$ cat src/rtl/alu_exec_ctrl_if.sv
// Instruction handshake between the decode stage and the ALU execute controller.
// The master side (decode) presents a decoded instruction; the slave accepts it on valid & ready.
interface alu_exec_ctrl_if #(
    parameter int unsigned REG_AW = 4
);
    logic              valid;
    logic              ready;
    logic [7:0]        op;
    logic [REG_AW-1:0] rdest;
    logic [REG_AW-1:0] rsrc;
    logic [7:0]        imm;

    modport master (output valid, op, rdest, rsrc, imm, input ready);
    modport slave  (input valid, op, rdest, rsrc, imm, output ready);
endinterface

$ cat src/rtl/alu_exec_ctrl.sv
// Multi-cycle sequencer for the 16-bit ALU: IDLE->READ->EXEC->WB. It reads the regfile,
// drives the ALU, writes the result back and holds the PSR flags.
module alu_exec_ctrl #(
    parameter int unsigned DATA_W = 16,
    parameter int unsigned REG_AW = 4,
    parameter int unsigned FLAG_W = 5
) (
    input  logic              clk,
    input  logic              reset,
    alu_exec_ctrl_if.slave    instr,
    output logic [REG_AW-1:0] rf_raddr_a,
    output logic [REG_AW-1:0] rf_raddr_b,
    input  logic [DATA_W-1:0] rf_rdata_a,
    input  logic [DATA_W-1:0] rf_rdata_b,
    output logic              rf_we,
    output logic [REG_AW-1:0] rf_waddr,
    output logic [DATA_W-1:0] rf_wdata,
    output logic [DATA_W-1:0] alu_a,
    output logic [DATA_W-1:0] alu_b,
    output logic [7:0]        alu_opcode,
    output logic              alu_carry_in,
    input  logic [DATA_W-1:0] alu_c,
    input  logic [FLAG_W-1:0] alu_flags,
    output logic [FLAG_W-1:0] psr_flags,
    output logic              done,
    output logic              illegal
);
    typedef enum logic [1:0] {IDLE, READ, EXEC, WB} state_t;

    state_t              state_q, state_d;
    logic [7:0]          op_q;
    logic [7:0]          imm_q;
    logic [REG_AW-1:0]   rdest_q;
    logic                carry_q;
    logic [FLAG_W-1:0]   flags_q;
    logic                accept_c;

    function automatic logic is_sext_imm(input logic [7:0] op);
        return (op == 8'h50) || (op == 8'h70) || (op == 8'h90) || (op == 8'hB0);
    endfunction

    function automatic logic is_zext_imm(input logic [7:0] op);
        return (op == 8'h60) || (op == 8'h40) || (op == 8'h0C);
    endfunction

    function automatic logic is_shift_imm(input logic [7:0] op);
        return (op == 8'h80) || (op == 8'h81);
    endfunction

    function automatic logic is_carry_op(input logic [7:0] op);
        return (op == 8'h07) || (op == 8'h70) || (op == 8'h04) || (op == 8'h40);
    endfunction

    function automatic logic is_cmp(input logic [7:0] op);
        return (op == 8'h0B) || (op == 8'hB0) || (op == 8'h08) || (op == 8'h0C);
    endfunction

    // Arithmetic and compare ops are the only ones that load the PSR.
    function automatic logic sets_psr(input logic [7:0] op);
        case (op)
            8'h05, 8'h06, 8'h07, 8'h04, 8'h09, 8'h0B, 8'h08,
            8'h50, 8'h60, 8'h70, 8'h40, 8'h90, 8'hB0, 8'h0C: sets_psr = 1'b1;
            default:                                         sets_psr = 1'b0;
        endcase
    endfunction

    function automatic logic is_legal(input logic [7:0] op);
        case (op)
            8'h01, 8'h02, 8'h03, 8'h0F, 8'h84, 8'h85, 8'h86, 8'h87,
            8'h80, 8'h81: is_legal = 1'b1;
            default:      is_legal = sets_psr(op);
        endcase
    endfunction

    function automatic logic [DATA_W-1:0] operand_b(input logic [7:0] op,
                                                     input logic [7:0] imm,
                                                     input logic [DATA_W-1:0] rdata);
        if (is_sext_imm(op))
            operand_b = {{(DATA_W-8){imm[7]}}, imm};
        else if (is_zext_imm(op))
            operand_b = {{(DATA_W-8){1'b0}}, imm};
        else if (is_shift_imm(op))
            operand_b = {{(DATA_W-4){1'b0}}, imm[3:0]};
        else
            operand_b = rdata;
    endfunction

    assign instr.ready = (state_q == IDLE);
    assign accept_c    = instr.valid && (state_q == IDLE);

    always_ff @(posedge clk) begin
        if (reset) state_q <= IDLE;
        else       state_q <= state_d;
    end

    // Next state; the ALU inputs are live only during EXEC, when regfile data is valid.
    always_comb begin
        state_d      = state_q;
        alu_a        = '0;
        alu_b        = '0;
        alu_opcode   = '0;
        alu_carry_in = 1'b0;
        case (state_q)
            IDLE: if (accept_c) state_d = READ;
            READ: state_d = EXEC;
            EXEC: begin
                state_d      = WB;
                alu_a        = rf_rdata_a;
                alu_b        = operand_b(op_q, imm_q, rf_rdata_b);
                alu_opcode   = op_q;
                alu_carry_in = carry_q;
            end
            WB:      state_d = IDLE;
            default: state_d = IDLE;
        endcase
    end

    always_ff @(posedge clk) begin
        if (reset) begin
            op_q       <= '0;
            imm_q      <= '0;
            rdest_q    <= '0;
            carry_q    <= 1'b0;
            flags_q    <= '0;
            rf_raddr_a <= '0;
            rf_raddr_b <= '0;
            rf_we      <= 1'b0;
            rf_waddr   <= '0;
            rf_wdata   <= '0;
            psr_flags  <= '0;
            done       <= 1'b0;
            illegal    <= 1'b0;
        end else begin
            rf_we   <= 1'b0;
            done    <= 1'b0;
            illegal <= 1'b0;
            case (state_q)
                IDLE: if (accept_c) begin
                    op_q       <= instr.op;
                    imm_q      <= instr.imm;
                    rdest_q    <= instr.rdest;
                    carry_q    <= psr_flags[3] && is_carry_op(instr.op);
                    rf_raddr_a <= instr.rdest;
                    rf_raddr_b <= instr.rsrc;
                end
                // Capture the ALU result; WB presents it with the write pulse.
                EXEC: begin
                    flags_q  <= alu_flags;
                    rf_we    <= is_legal(op_q) && !is_cmp(op_q);
                    rf_waddr <= rdest_q;
                    rf_wdata <= alu_c;
                    done     <= 1'b1;
                    illegal  <= !is_legal(op_q);
                end
                WB: if (sets_psr(op_q)) psr_flags <= flags_q;
                default: ;
            endcase
        end
    end
endmodule
$ cat src/flat_wrapper.sv
// flat-port wrapper written by rule: the top's interface ports become plain ports
module alu_exec_ctrl_flat 
#(
    parameter int unsigned DATA_W = 16,
    parameter int unsigned REG_AW = 4,
    parameter int unsigned FLAG_W = 5
)
  (clk, reset, rf_raddr_a, rf_raddr_b, rf_rdata_a, rf_rdata_b, rf_we, rf_waddr, rf_wdata, alu_a, alu_b, alu_opcode, alu_carry_in, alu_c, alu_flags, psr_flags, done, illegal, instr_valid, instr_op, instr_rdest, instr_rsrc, instr_imm, instr_ready);
  alu_exec_ctrl_if #(.REG_AW(REG_AW)) instr_i ();
  input  logic clk;
  input  logic reset;
  output logic [REG_AW-1:0] rf_raddr_a;
  output logic [REG_AW-1:0] rf_raddr_b;
  input  logic [DATA_W-1:0] rf_rdata_a;
  input  logic [DATA_W-1:0] rf_rdata_b;
  output logic rf_we;
  output logic [REG_AW-1:0] rf_waddr;
  output logic [DATA_W-1:0] rf_wdata;
  output logic [DATA_W-1:0] alu_a;
  output logic [DATA_W-1:0] alu_b;
  output logic [7:0] alu_opcode;
  output logic alu_carry_in;
  input  logic [DATA_W-1:0] alu_c;
  input  logic [FLAG_W-1:0] alu_flags;
  output logic [FLAG_W-1:0] psr_flags;
  output logic done;
  output logic illegal;
  input wire logic [$bits(instr_i.valid)-1:0] instr_valid;
  input wire logic [$bits(instr_i.op)-1:0] instr_op;
  input wire logic [$bits(instr_i.rdest)-1:0] instr_rdest;
  input wire logic [$bits(instr_i.rsrc)-1:0] instr_rsrc;
  input wire logic [$bits(instr_i.imm)-1:0] instr_imm;
  output wire logic [$bits(instr_i.ready)-1:0] instr_ready;
  assign instr_i.valid = instr_valid;
  assign instr_i.op = instr_op;
  assign instr_i.rdest = instr_rdest;
  assign instr_i.rsrc = instr_rsrc;
  assign instr_i.imm = instr_imm;
  assign instr_ready = instr_i.ready;
  alu_exec_ctrl #(.DATA_W(DATA_W), .REG_AW(REG_AW), .FLAG_W(FLAG_W)) u_core (.clk(clk), .reset(reset), .instr(instr_i), .rf_raddr_a(rf_raddr_a), .rf_raddr_b(rf_raddr_b), .rf_rdata_a(rf_rdata_a), .rf_rdata_b(rf_rdata_b), .rf_we(rf_we), .rf_waddr(rf_waddr), .rf_wdata(rf_wdata), .alu_a(alu_a), .alu_b(alu_b), .alu_opcode(alu_opcode), .alu_carry_in(alu_carry_in), .alu_c(alu_c), .alu_flags(alu_flags), .psr_flags(psr_flags), .done(done), .illegal(illegal));
endmodule
$ cat config.mk
export PLATFORM = asap7
export DESIGN_NAME = alu_exec_ctrl_flat
export DESIGN_NICKNAME = d
export VERILOG_FILES = /design/src/rtl/alu_exec_ctrl_if.sv /design/src/rtl/alu_exec_ctrl.sv /design/src/flat_wrapper.sv
export SDC_FILE = /design/constraint.sdc
export NUM_CORES = 1
export LEC_CHECK = 0
export CAP_MARGIN = 20
export CORE_MARGIN = 1
export CORE_UTILIZATION = 30
export CORNER = TC
export DETAILED_ROUTE_END_ITERATION = 8
export DONT_BUFFER_PORTS = 1
export PLACE_DENSITY_LB_ADDON = 0.05
export SLEW_MARGIN = 15
export SYNTH_ARGS = -nofsm -noshare
export SYNTH_HDL_FRONTEND = slang
export SYNTH_SLANG_ARGS = --single-unit
$ cat constraint.sdc
# times in ps, capacitances in fF
create_clock -name clk -period 290 [get_ports clk]
set_clock_uncertainty 15 [all_clocks]
set_input_delay 29 -clock clk [delete_from_list [all_inputs] [get_ports clk]]
set_output_delay 29 -clock clk [all_outputs]
set_load 2 [all_outputs]
* After elaboration in Yosys (flattened, before gate mapping)
Index checks and enable logic that the tools add are counted.
** Operators by class
- Eq/ne operators :: 32
- Muxes and demuxes :: 16
- Bitwise operators :: 1
- Reductions and logical operators :: 23
** Operators by type and width (count)
- 16-bit 2-to-1 mux :: 5
- 8-bit == test (second input constant) :: 8
- 8-bit by 3-bit == test with 1-bit output (second input constant) :: 6
- 8-bit by 7-bit == test with 1-bit output (second input constant) :: 6
- 8-bit by 4-bit == test with 1-bit output (second input constant) :: 5
- 8-bit by 2-bit == test with 1-bit output (second input constant) :: 2
- 14-bit OR reduction :: 1
- 1-bit logical OR :: 12
- 10-bit OR reduction :: 1
- 8-bit by 1-bit == test with 1-bit output (second input constant) :: 1
- 1-bit 2-to-1 mux :: 8
- 8-bit 2-to-1 mux :: 1
- 2-bit one-hot mux with 4 select lines :: 1
- 2-bit == test (second input constant) :: 2
- 2-bit AND reduction :: 2
- 1-bit logical AND :: 3
- 2-bit by 1-bit == test with 1-bit output (second input constant) :: 1
- 1-bit logical NOT :: 2
- 2-bit logical NOT :: 1
- 2-bit 2-to-1 mux :: 1
- 2-bit by 1-bit inequality test with 1-bit output (second input constant) :: 1
- 2-bit OR reduction :: 1
- 1-bit inverter :: 1
** Storage, ports and cells
- Register bits :: 60
- Input port bits :: 80
- Output and inout port bits :: 78
- Logic and storage cells :: 85

* Depth between registers and ports, before layout
Gate-level depths: netlist (run 1).
- Depth after elaboration :: 7
- Depth in mapped cells :: 6
- Mapped depth without buffers :: 5

* Least setup slack after synthesis (run 1)
OpenSTA, ideal clock, no wires.
- Path type :: reg2out
- Start :: register u_core.op_q[3]
- End :: output port alu_b[10]
- Arrival time :: 275.2 ps
- Required time :: 246.0 ps
- Slack :: -29.2 ps
- Stages on the path, launching flop included :: 7
- Path buffers :: 1
- Cell sequence :: DFFHQNx1 > BUFx6f > AND4x2 > AO32x1 > AOI211x1 > AND2x4 > AO21x2
** On the way
- Longest elaborated chain between the ends :: 6
- Elaborated cells between the ends (all ways) :: 19
- Those cells by class :: eq/ne (9); mux (4); reduce/logical (6)
** Ends and longest elaborated chain
- start: declaration :: line alu_exec_ctrl.sv:31 : logic [7:0] op_q;
- start signal: assignment :: line alu_exec_ctrl.sv:139 : op_q <= instr.op;
- 8-bit == test, or another cell as far along :: line alu_exec_ctrl.sv:47 : return (op == 8'h80) || (op == 8'h81);
- 1-bit logical OR (on tied branches) :: line alu_exec_ctrl.sv:47, alu_exec_ctrl.sv:39, alu_exec_ctrl.sv:43
- 16-bit 2-to-1 mux, or another cell as far along :: line alu_exec_ctrl.sv:82 : else if (is_shift_imm(op))
- 16-bit 2-to-1 mux or 1-bit logical OR (tied branches) :: line alu_exec_ctrl.sv:80, alu_exec_ctrl.sv:39
- 16-bit 2-to-1 mux * :: line alu_exec_ctrl.sv:78 : if (is_sext_imm(op))
- 16-bit 2-to-1 mux * :: line alu_exec_ctrl.sv:103 : case (state_q)
- end: declaration :: line flat_wrapper.sv:20 : output logic [DATA_W-1:0] alu_b;
Every way passes the cells marked *; elsewhere a longest branch is shown, timed or not.

* Final worst setup path (run 1)
- Start :: register u_core.op_q[3]
- End :: output port alu_b[12]
Same word-level chain as after synthesis.

==> results of run 1 <==
stage by stage:
| step | setup WS (ps) | instance area, um2 | hold WS (ps) | utilization, % |
|---|---|---|---|---|
| floorplan | -25.1 | 44.2 | 8.71 | - |
| global placement | 4.99 | 46.5 | 9.54 | 32.4 |
| detailed placement | 2.96 | 46.5 | 9.68 | 32.4 |
| CTS | -68.1 | 56.2 | -2.75 | 39.1 |
| global route | -78.0 | 60.1 | 0.337 | 41.8 |
| finish | -65.9 | 60.1 | 4.01 | 41.8 |
state kept, by name, summed over array words and instances, names as in the netlist, 2 cells and up:
register           cells
u_core.state_q         2
u_core.rf_raddr_b      4
u_core.imm_q           8
u_core.rf_waddr        4
u_core.psr_flags       5
u_core.rf_wdata       16
u_core.flags_q         5
u_core.rdest_q         4
u_core.op_q            8
cell type report:
class / count / area (um2) / share of cell area [%]
repair buffers: 172 / 13.7 / 22.9
multi-input cells: 217 / 22.2 / 37.0
well taps: 88 / 2.57 / 4.27
clock buffers: 16 / 1.69 / 2.81
flip-flops and latches: 60 / 17.5 / 29.1
inverters: 53 / 2.35 / 3.91
power groups by stage:
| stage | Sequential, mW | Clock [mW] | Combinational (mW) |
|---|---|---|---|
| floorplan | 0.290 | 0 | 0.131 |
| global placement | 0.292 | 0 | 0.147 |
| detailed placement | 0.291 | 0 | 0.147 |
| CTS | 0.282 | 0.191 | 0.181 |
| global route | 0.282 | 0.200 | 0.207 |
| finish | 0.282 | 0.187 | 0.197 |
worst min-delay path by stage:
stage | from | cells past startpoint | endpoint
after CTS | alu_c[14] | 3 | u_core.rf_wdata[14]
after global placement | reset | 1 | u_core.carry_q
after floorplan | reset | 1 | u_core.carry_q
final | instr_op[1] | 4 | u_core.carry_q
after global routing | instr_op[2] | 3 | u_core.op_q[2]
after detailed placement | reset | 1 | u_core.carry_q
routing by layer:
metal  vias up  global-route usage, %
M7           -                      0
M6           0                      0
M5           0                   4.46
M4         125                   2.76
M3         253                   15.2
M2        2044                   14.3
M1        1561                      -
logic make-up after synthesis:
logic type      after synthesis  synth area share [%]
xor+xnor                      1                 0.363
flops                        60                  39.6
simple gates                 89                  18.4
compound gates              127                  31.0
buf+inv                      83                  10.7
layout by cell type, fill, tap and decap left out, drive strengths merged:
| master | n |
|---|---|
| BUF | 188 |
| DFFHQN | 60 |
| OA211 | 56 |
| INV | 53 |
| AO21 | 48 |
| AND3 | 35 |
| NOR2 | 14 |
| NAND2 | 13 |
| OA21 | 12 |
| AND2 | 9 |
| OR3 | 5 |
| AOI21 | 4 |
| AND5 | 3 |
| OR4 | 3 |
| OR2 | 3 |
| AND4 | 3 |
| OAI22 | 2 |
| AO32 | 1 |
| AOI211 | 1 |
| XOR2 | 1 |
| NAND3 | 1 |
| AO211 | 1 |
| AO221 | 1 |
| AOI221 | 1 |
critical path, stage by stage, from the launching register on:
cell      delay [ps]
DFFHQNx1          60
AND4x2            46
AND4x2            44
AOI211x1          17
BUFx6f            27
AND2x4            25
AO21x2            28
what timing repair did:
item                                    in CTS  in global routing
hold buffers                               101                 32
gates resized for setup                      4                 12
gates cloned                                 1                  0
endpoints found under the setup margin      28                 38
endpoints found under the hold margin       48                 32
pin swaps                                    6                  7
setup buffers                                4                 15
==> run_results.csv, run 1 <==
group,metric,value,unit
synthesis,ys_warn_count,1,
route,wl_per_cell,2.10,um
floorplan,io_pins,158,
clock_tree,cts_buffer_depth,2,
placement,globalplace.congestion,0.537,
floorplan,die_w,14.1,um
sta,finalCritPeriodShare,123,%
sta,fmax,2810,MHz
power_and_ir_drop,vdd_drop_max,2050,uV
worst_setup_path,r2r_start,"u_core.op_q[3]",
worst_setup_path,r2r_slack,13,ps
sta,totalNegativeSetupSlack,-964,ps
synthesis,synthArstFlopShare,0,%
synthesis,ys_seq_area_share,39.6,%
synthesis,yosysMostFrequentCell,"DFFHQNx1",
route,vias,3983,
global_route,grt_pass1_vias,3733,
worst_setup_path,arrival,312,ps
clock_tree,insertion_delay,61,ps
synthesis,syn_nets,440,
power_and_ir_drop,switchingPower,0.190,mW
power_and_ir_drop,combPwrFrac,29.6,%
power_and_ir_drop,switching_share,28.5,%
synthesis,avgSynthCellArea,0.123,um2
placement,port_buffers,0,
route,routed_wl,1270,um
worst_hold_path,hold_class,"in -> reg",
power_and_ir_drop,p_per_area,11100,nW/um2
placement,placed_cells,439,
route,drtIter0Drc,86,
global_route,grt_max_degree,47,
synthesis,postSynthCellCount,360,
sta,grt_setup_unrepaired,"yes",
route,via_per_inst,6.57,
sta,hold_viol_final,0,
clock_tree,htree_levels,3,
worst_setup_path,cp_data_required_time,246,ps
sta,setup_slack,-65.9,ps
layout,nets,593,
worst_setup_path,r2r_cells,6,
floorplan,die_h,14.1,um
synthesis,yosys-top-cells-count,"60 x DFFHQNx1, 56 x OA211x2, 52 x INVx1",
worst_setup_path,r2r_end,"u_core.psr_flags[0]",
power_and_ir_drop,seq_power_share,42.3,%
power_and_ir_drop,power_leakage,57.7,nW
synthesis,ys_seq_elements,60,
route,dr.max_layer_used,"M5",
layout,drive_above_1_share,55.2,%
route,ant_nets,0,
global_route,grt_pass1_wl,1850,um
layout,fillers,775,
floorplan,fp.dieArea,200,um2
layout,syn2layout_area_growth,35.9,%
run_status,status,"finished, violations left",
route,drc_errors,0,
sta,finalCriticalPeriod,356,ps
route,drt-m2-wl,445,um
synthesis,synth_largest_area_cell,"DFFHQNx1",
global_route,grt.overflow.total,0,
power_and_ir_drop,power.internal,0.476,mW
global_route,gr-usage-all-layers,7.50,%
clock_tree,numCtsBuffers,9,
worst_setup_path,crit_start,"u_core.op_q[3]",
clock_tree,clock-sinks,60,
floorplan,rows,44,
sta,relSlewSlack,66.1,%
route,dr_wl_m3,604,um
power_and_ir_drop,p_total,0.666,mW
power_and_ir_drop,pwr-share-clk,28.1,%
worst_setup_path,end_kind,"output port",
synthesis,ys.flop_type,"DFFHQNx1",
floorplan,coreArea,144,um2
synthesis,synth_cell_types,31,
worst_setup_path,critPathLaunchType,"flop",
route,firstDrtPassIters,4,
synthesis,ys_top_cells_by_area,"DFFHQNx1 40%, OA211x2 15%, AO21x1 7.9%",
run_status,violations,"setup timing",
flow_run,cap_violations,0,
sta,worst_pin_slew,109,ps
clock_tree,clkTransAtPathRegs,20,ps
synthesis,synth_top_area_share,39.6,%
worst_setup_path,worstPathMaxFanout,9,
placement,dpl.hpwl,854,um
sta,slew_violations,0,
route,wl_m4,106,um
sta,setup_viol,16,
layout,n_antenna_cell,0,
floorplan,initial_core_util,30.8,%
worst_setup_path,endpoint,"alu_b[12]",
clock_tree,cts_root_buf,"BUFx4",
clock_tree,cts_tree,"done",
worst_setup_path,crit_type,"reg -> out",
synthesis,synth_area,44.2,um2
layout,stdcell_count,606,
Note: power is estimated with default switching activity, not from simulation.
==> run 2, diff against run 1 <==
- CORE_UTILIZATION: 30 -> 57
==> run_results.csv, run 2 (synthesis gave the netlist of run 1 again) <==
group,metric,value,unit
run_status,status,"finished, violations left",
run_status,violations,"setup timing",
sta,setup_viol,16,
global_route,grt.overflow.total,0,
power_and_ir_drop,power_leakage,56.2,nW
power_and_ir_drop,switchingPower,0.187,mW
sta,totalNegativeSetupSlack,-954,ps
route,drtIter0Drc,128,
worst_setup_path,r2r_slack,11,ps
sta,hold_viol_final,0,
global_route,gr-usage-all-layers,11.7,%
worst_setup_path,r2r_start,"u_core.op_q[2]",
global_route,grt_max_degree,53,
worst_setup_path,end_kind,"output port",
layout,drive_above_1_share,54.8,%
floorplan,fp.dieArea,117,um2
worst_setup_path,cpMostUsedCell,"AND4x2",
sta,worst_pin_slew,112,ps
sta,relSlewSlack,64.9,%
placement,dpl.hpwl,745,um
sta,finalCriticalPeriod,352,ps
clock_tree,numCtsBuffers,9,
worst_setup_path,critPathLaunchType,"flop",
route,vias,4113,
power_and_ir_drop,switching_share,29.0,%
sta,setup_slack,-61.8,ps
layout,top_register,"u_core.rf_wdata",
placement,place_ws,5.78,ps
floorplan,initial_core_util,58.5,%
layout,reg.largest.list,"u_core.rf_wdata: 16 flops, u_core.imm_q: 8 flops, u_core.op_q: 8 flops",
clock_tree,cts_tree,"done",
worst_setup_path,arrival,308,ps
global_route,grt_pass1_wl,1690,um
layout,final_cell_mix,"149 x BUFx2, 59 x DFFHQNx1, 56 x OA211x2",
placement,globalplace.congestion,0.541,
placement,port_buffers,0,
layout,final_area,58.7,um2
worst_setup_path,r2r_cells,6,
layout,largest_register_ffs,16,
route,via_per_inst,7.10,
route,drc_errors,0,
sta,fmax,2840,MHz
clock_tree,clkTransAtPathRegs,27,ps
global_route,grt_pass1_vias,3694,
flow_run,cap_violations,0,
power_and_ir_drop,seq_power_share,43.4,%
worst_setup_path,cp.depth,6,
layout,n_antenna_cell,0,
clock_tree,insertion_delay,61,ps
clock_tree,htree_levels,3,
worst_setup_path,crit_start,"u_core.op_q[3]",
floorplan,coreArea,75.6,um2
sta,grt_setup_unrepaired,"yes",
sta,finalCritPeriodShare,121,%
floorplan,die_h,10.8,um
worst_setup_path,r2r_end,"u_core.psr_flags[1]",
power_and_ir_drop,pwr-share-clk,26.1,%
worst_setup_path,worstPathMaxFanout,8,
layout,nets,592,
clock_tree,cts_buffer_depth,2,
clock_tree,cts_root_buf,"BUFx2",
worst_setup_path,crit_family,"simple AND/OR/NAND/NOR gates",
worst_setup_path,cp_data_required_time,246,ps
route,ant_nets,0,
layout,layout_commonest_cell,"BUFx2",
route,routed_wl,1180,um
floorplan,die_w,10.8,um
worst_setup_path,crit_buf_inv,1,
floorplan,io_pins,158,
worst_setup_path,path_cells,"AND4x2 -> AND4x2 -> AOI211x1 -> BUFx6f -> AND2x4 -> AO21x2",
power_and_ir_drop,p_per_area,11000,nW/um2
worst_setup_path,endpoint,"alu_b[14]",
worst_setup_path,slowest_delay,62,ps
placement,placed_area,45.6,um2
layout,syn2layout_area_growth,32.6,%
worst_setup_path,crit_type,"reg -> out",
worst_setup_path,crit_slowest_cell,"DFFHQNx1",
floorplan,rows,32,
clock_tree,clock-sinks,60,
sta,slew_violations,0,
layout,fillers,375,
power_and_ir_drop,power.internal,0.458,mW
worst_hold_path,hold_class,"in -> reg",
power_and_ir_drop,combPwrFrac,30.5,%
route,firstDrtPassIters,4,
power_and_ir_drop,vdd_drop_max,2820,uV
route,wl_per_cell,2.04,um
==> run 2: changes by cell type in the layout (fill, tap and decap cells not counted), sizes merged <==
cell,change
BUF,-3
==> run 2: worst min path at each step <==
| stage | from | end | cells after the start |
|---|---|---|---|
| 6_report | instr_op[0] | u_core.op_q[0] | 3 |
| 5_1_grt | instr_op[0] | u_core.op_q[0] | 3 |
| 3_3_place_gp | reset | u_core.carry_q | 1 |
| 4_1_cts | alu_c[11] | u_core.rf_wdata[11] | 3 |
| 3_5_place_dp | reset | u_core.carry_q | 1 |
| 2_1_floorplan | reset | u_core.carry_q | 1 |
==> run 2: power groups by stage <==
stage	clock network (mW)	registers, mW	logic (mW)
2_1_floorplan	0	0.290	0.131
3_3_place_gp	0	0.291	0.143
3_5_place_dp	0	0.291	0.144
4_1_cts	0.168	0.280	0.180
5_1_grt	0.177	0.281	0.205
6_report	0.168	0.280	0.197
==> run 2: what timing repair did <==
item | CTS | global route
setup buffers | 6 | 4
endpoints found under the setup margin | 33 | 33
cloned | 1 | 1
gates resized for setup | 8 | 8
pin swaps | 9 | 12
hold buffers | 101 | 37
hold endpoints to repair | 50 | 36
==> run 2: metal layers <==
metal / GRT usage, % / up-vias / wire length (um)
M1: - / 1557 / -
M3: 23.0 / 353 / 550
M4: 4.60 / 140 / 138
M7: 0 / - / 0
M5: 6.52 / 0 / 124
M2: 23.1 / 2063 / 367
M6: 0 / 0 / 0
==> run 2: layout make-up <==
class / count / area, um2 / area share [%]
tap: 64 / 1.87 / 3.18
multi-input combinational: 217 / 22.2 / 37.8
clock buffer: 14 / 1.46 / 2.49
sequential: 60 / 17.5 / 29.9
timing repair buffer: 171 / 13.3 / 22.7
inverter: 53 / 2.35 / 4.00
==> run 2: worst min-delay path, delay by kind of cell <==
kind,cells,cell delay [ps]
AOI/OAI and AO/OA,1,30
buffers and inverters,2,35
==> run 2: stage by stage <==
step / util [%] / instances / power [mW] / hold slack [ps]
after floorplan: - / 360 / 0.421 / 8.71
after global placement: 60.3 / 415 / 0.434 / 9.44
after detailed placement: 60.3 / 415 / 0.435 / 9.55
after CTS: 73.1 / 537 / 0.629 / -3.46
after global routing: 77.6 / 579 / 0.662 / -0.205
final: 77.6 / 579 / 0.645 / 3.87
==> run 3, diff against run 2 <==
--- a/constraint.sdc
+++ b/constraint.sdc
@@ -4,3 +4,3 @@
 set_input_delay 29 -clock clk [delete_from_list [all_inputs] [get_ports clk]]
 set_output_delay 29 -clock clk [all_outputs]
-set_load 2 [all_outputs]
+set_load 5 [all_outputs]
==> run_results.csv, run 3 (synthesis gave the netlist of run 1 again) <==
group,metric,value,unit
route,drc_errors,0,
power_and_ir_drop,switching_share,30.9,%
floorplan,initial_core_util,58.5,%
global_route,grt_pass1_wl,1740,um
worst_setup_path,cp_data_required_time,246,ps
sta,finalCriticalPeriod,357,ps
floorplan,die_w,10.8,um
worst_setup_path,worstPathMaxFanout,8,
route,vias,4118,
sta,setup_slack,-66.9,ps
clock_tree,clkTransAtPathRegs,32,ps
clock_tree,insertion_delay,62,ps
floorplan,fp.dieArea,117,um2
route,via_per_inst,6.99,
clock_tree,cts_buffer_depth,2,
worst_setup_path,arrival,313,ps
worst_setup_path,critPathLaunchType,"flop",
floorplan,rows,32,
sta,finalCritPeriodShare,123,%
layout,largest_register_ffs,16,
floorplan,io_pins,158,
route,ant_nets,0,
route,drtIter0Drc,103,
layout,n_antenna_cell,0,
clock_tree,htree_levels,3,
sta,grt_setup_unrepaired,"yes",
placement,placed_cells,419,
power_and_ir_drop,power.internal,0.482,mW
global_route,gr-usage-all-layers,11.8,%
placement,place_ws,0.530,ps
global_route,grt.overflow.total,0,
flow_run,cap_violations,0,
route,routed_wl,1190,um
layout,stdcell_count,589,
sta,hold_viol_final,0,
global_route,grt_max_degree,42,
clock_tree,cts_tree,"done",
sta,relSlewSlack,76.0,%
layout,reg.largest.list,"u_core.rf_wdata: 16 flops, u_core.imm_q: 8 flops, u_core.op_q: 8 flops",
clock_tree,cts_root_buf,"BUFx2",
power_and_ir_drop,switchingPower,0.216,mW
sta,slew_violations,0,
placement,port_buffers,0,
power_and_ir_drop,vdd_drop_max,3080,uV
layout,nets,600,
sta,setup_viol,16,
run_status,violations,"setup timing",
sta,fmax,2800,MHz
layout,drive_above_1_share,59.8,%
power_and_ir_drop,p_per_area,11500,nW/um2
power_and_ir_drop,power_leakage,59.2,nW
layout,fillers,353,
layout,fin_util,80.1,%
layout,top_register,"u_core.rf_wdata",
clock_tree,clock-sinks,60,
layout,final_cell_mix,"149 x BUFx2, 59 x DFFHQNx1, 56 x OA211x2",
layout,syn2layout_area_growth,37.0,%
route,firstDrtPassIters,4,
worst_hold_path,hold_class,"in -> reg",
power_and_ir_drop,combPwrFrac,31.8,%
route,wl_per_cell,2.03,um
worst_setup_path,end_kind,"output port",
worst_setup_path,crit_type,"reg -> out",
power_and_ir_drop,seq_power_share,40.1,%
global_route,grt_pass1_vias,3794,
floorplan,coreArea,75.6,um2
clock_tree,numCtsBuffers,9,
sta,worst_pin_slew,77.0,ps
run_status,status,"finished, violations left",
layout,layout_commonest_cell,"BUFx2",
power_and_ir_drop,p_total,0.698,mW
floorplan,die_h,10.8,um
placement,globalplace.congestion,0.546,
power_and_ir_drop,pwr-share-clk,28.1,%
placement,dpl.hpwl,744,um
run 3: critical path, cell delays in order (launching register included):
cell      delay, ps
DFFHQNx1         63
AND4x2           42
AO32x1           33
AOI211x1         28
BUFx6f           28
AND2x4           22
AO21x2           35
run 3: power by group through the flow:
stage,Sequential (mW),Clock (mW),Combinational [mW]
2_1_floorplan,0.290,0,0.152
5_1_grt,0.281,0.205,0.230
6_report,0.280,0.196,0.222
3_5_place_dp,0.291,0,0.167
4_1_cts,0.280,0.196,0.203
3_3_place_gp,0.291,0,0.166
run 3: worst paths after layout:
check,from,end,slack [ps],depth (start not counted)
max reg2reg,u_core.state_q[0],u_core.rdest_q[0],16,7
min,instr_op[4],u_core.carry_q,6,5
max,u_core.op_q[1],alu_b[15],-67,6
min reg2reg,u_core.flags_q[3],u_core.psr_flags[3],59,2
run 3: through the flow:
step	hold WS, ps	setup TNS [ps]	area (um2)
after floorplan	8.71	-369	44.2
after global placement	9.41	0	46.0
after detailed placement	9.61	0	46.0
after CTS	-16.4	-985	56.5
after global routing	3.84	-1231	60.6
final	6.35	-1041	60.6
run 3: layer usage:
layer / vias to the layer above / GRT usage, % / wire, um
M6: 0 / 0 / 0
M1: 1575 / - / -
M3: 327 / 23.9 / 565
M2: 2080 / 22.7 / 379
M7: - / 0 / 0
M5: 2 / 6.30 / 114
M4: 134 / 4.74 / 132
run 3: cell type report:
cell class / instances / area, um2 / area share (%)
tap: 64 / 1.87 / 3.08
multi-input combinational: 217 / 22.8 / 37.7
timing repair buffer: 179 / 14.2 / 23.4
inverter: 53 / 2.33 / 3.85
sequential: 60 / 17.5 / 28.9
clock buffer: 15 / 1.76 / 2.91
clock inverter: 1 / 0.0729 / 0.120
run 3: repair_timing:
action                                 in CTS  in global routing
setup buffers                               8                  5
hold buffers                              102                 37
gates resized for setup                    29                 18
pin swaps                                   9                 16
endpoints found under the hold margin      50                 34
setup endpoints to repair                  40                 46
cloned                                      1                  1
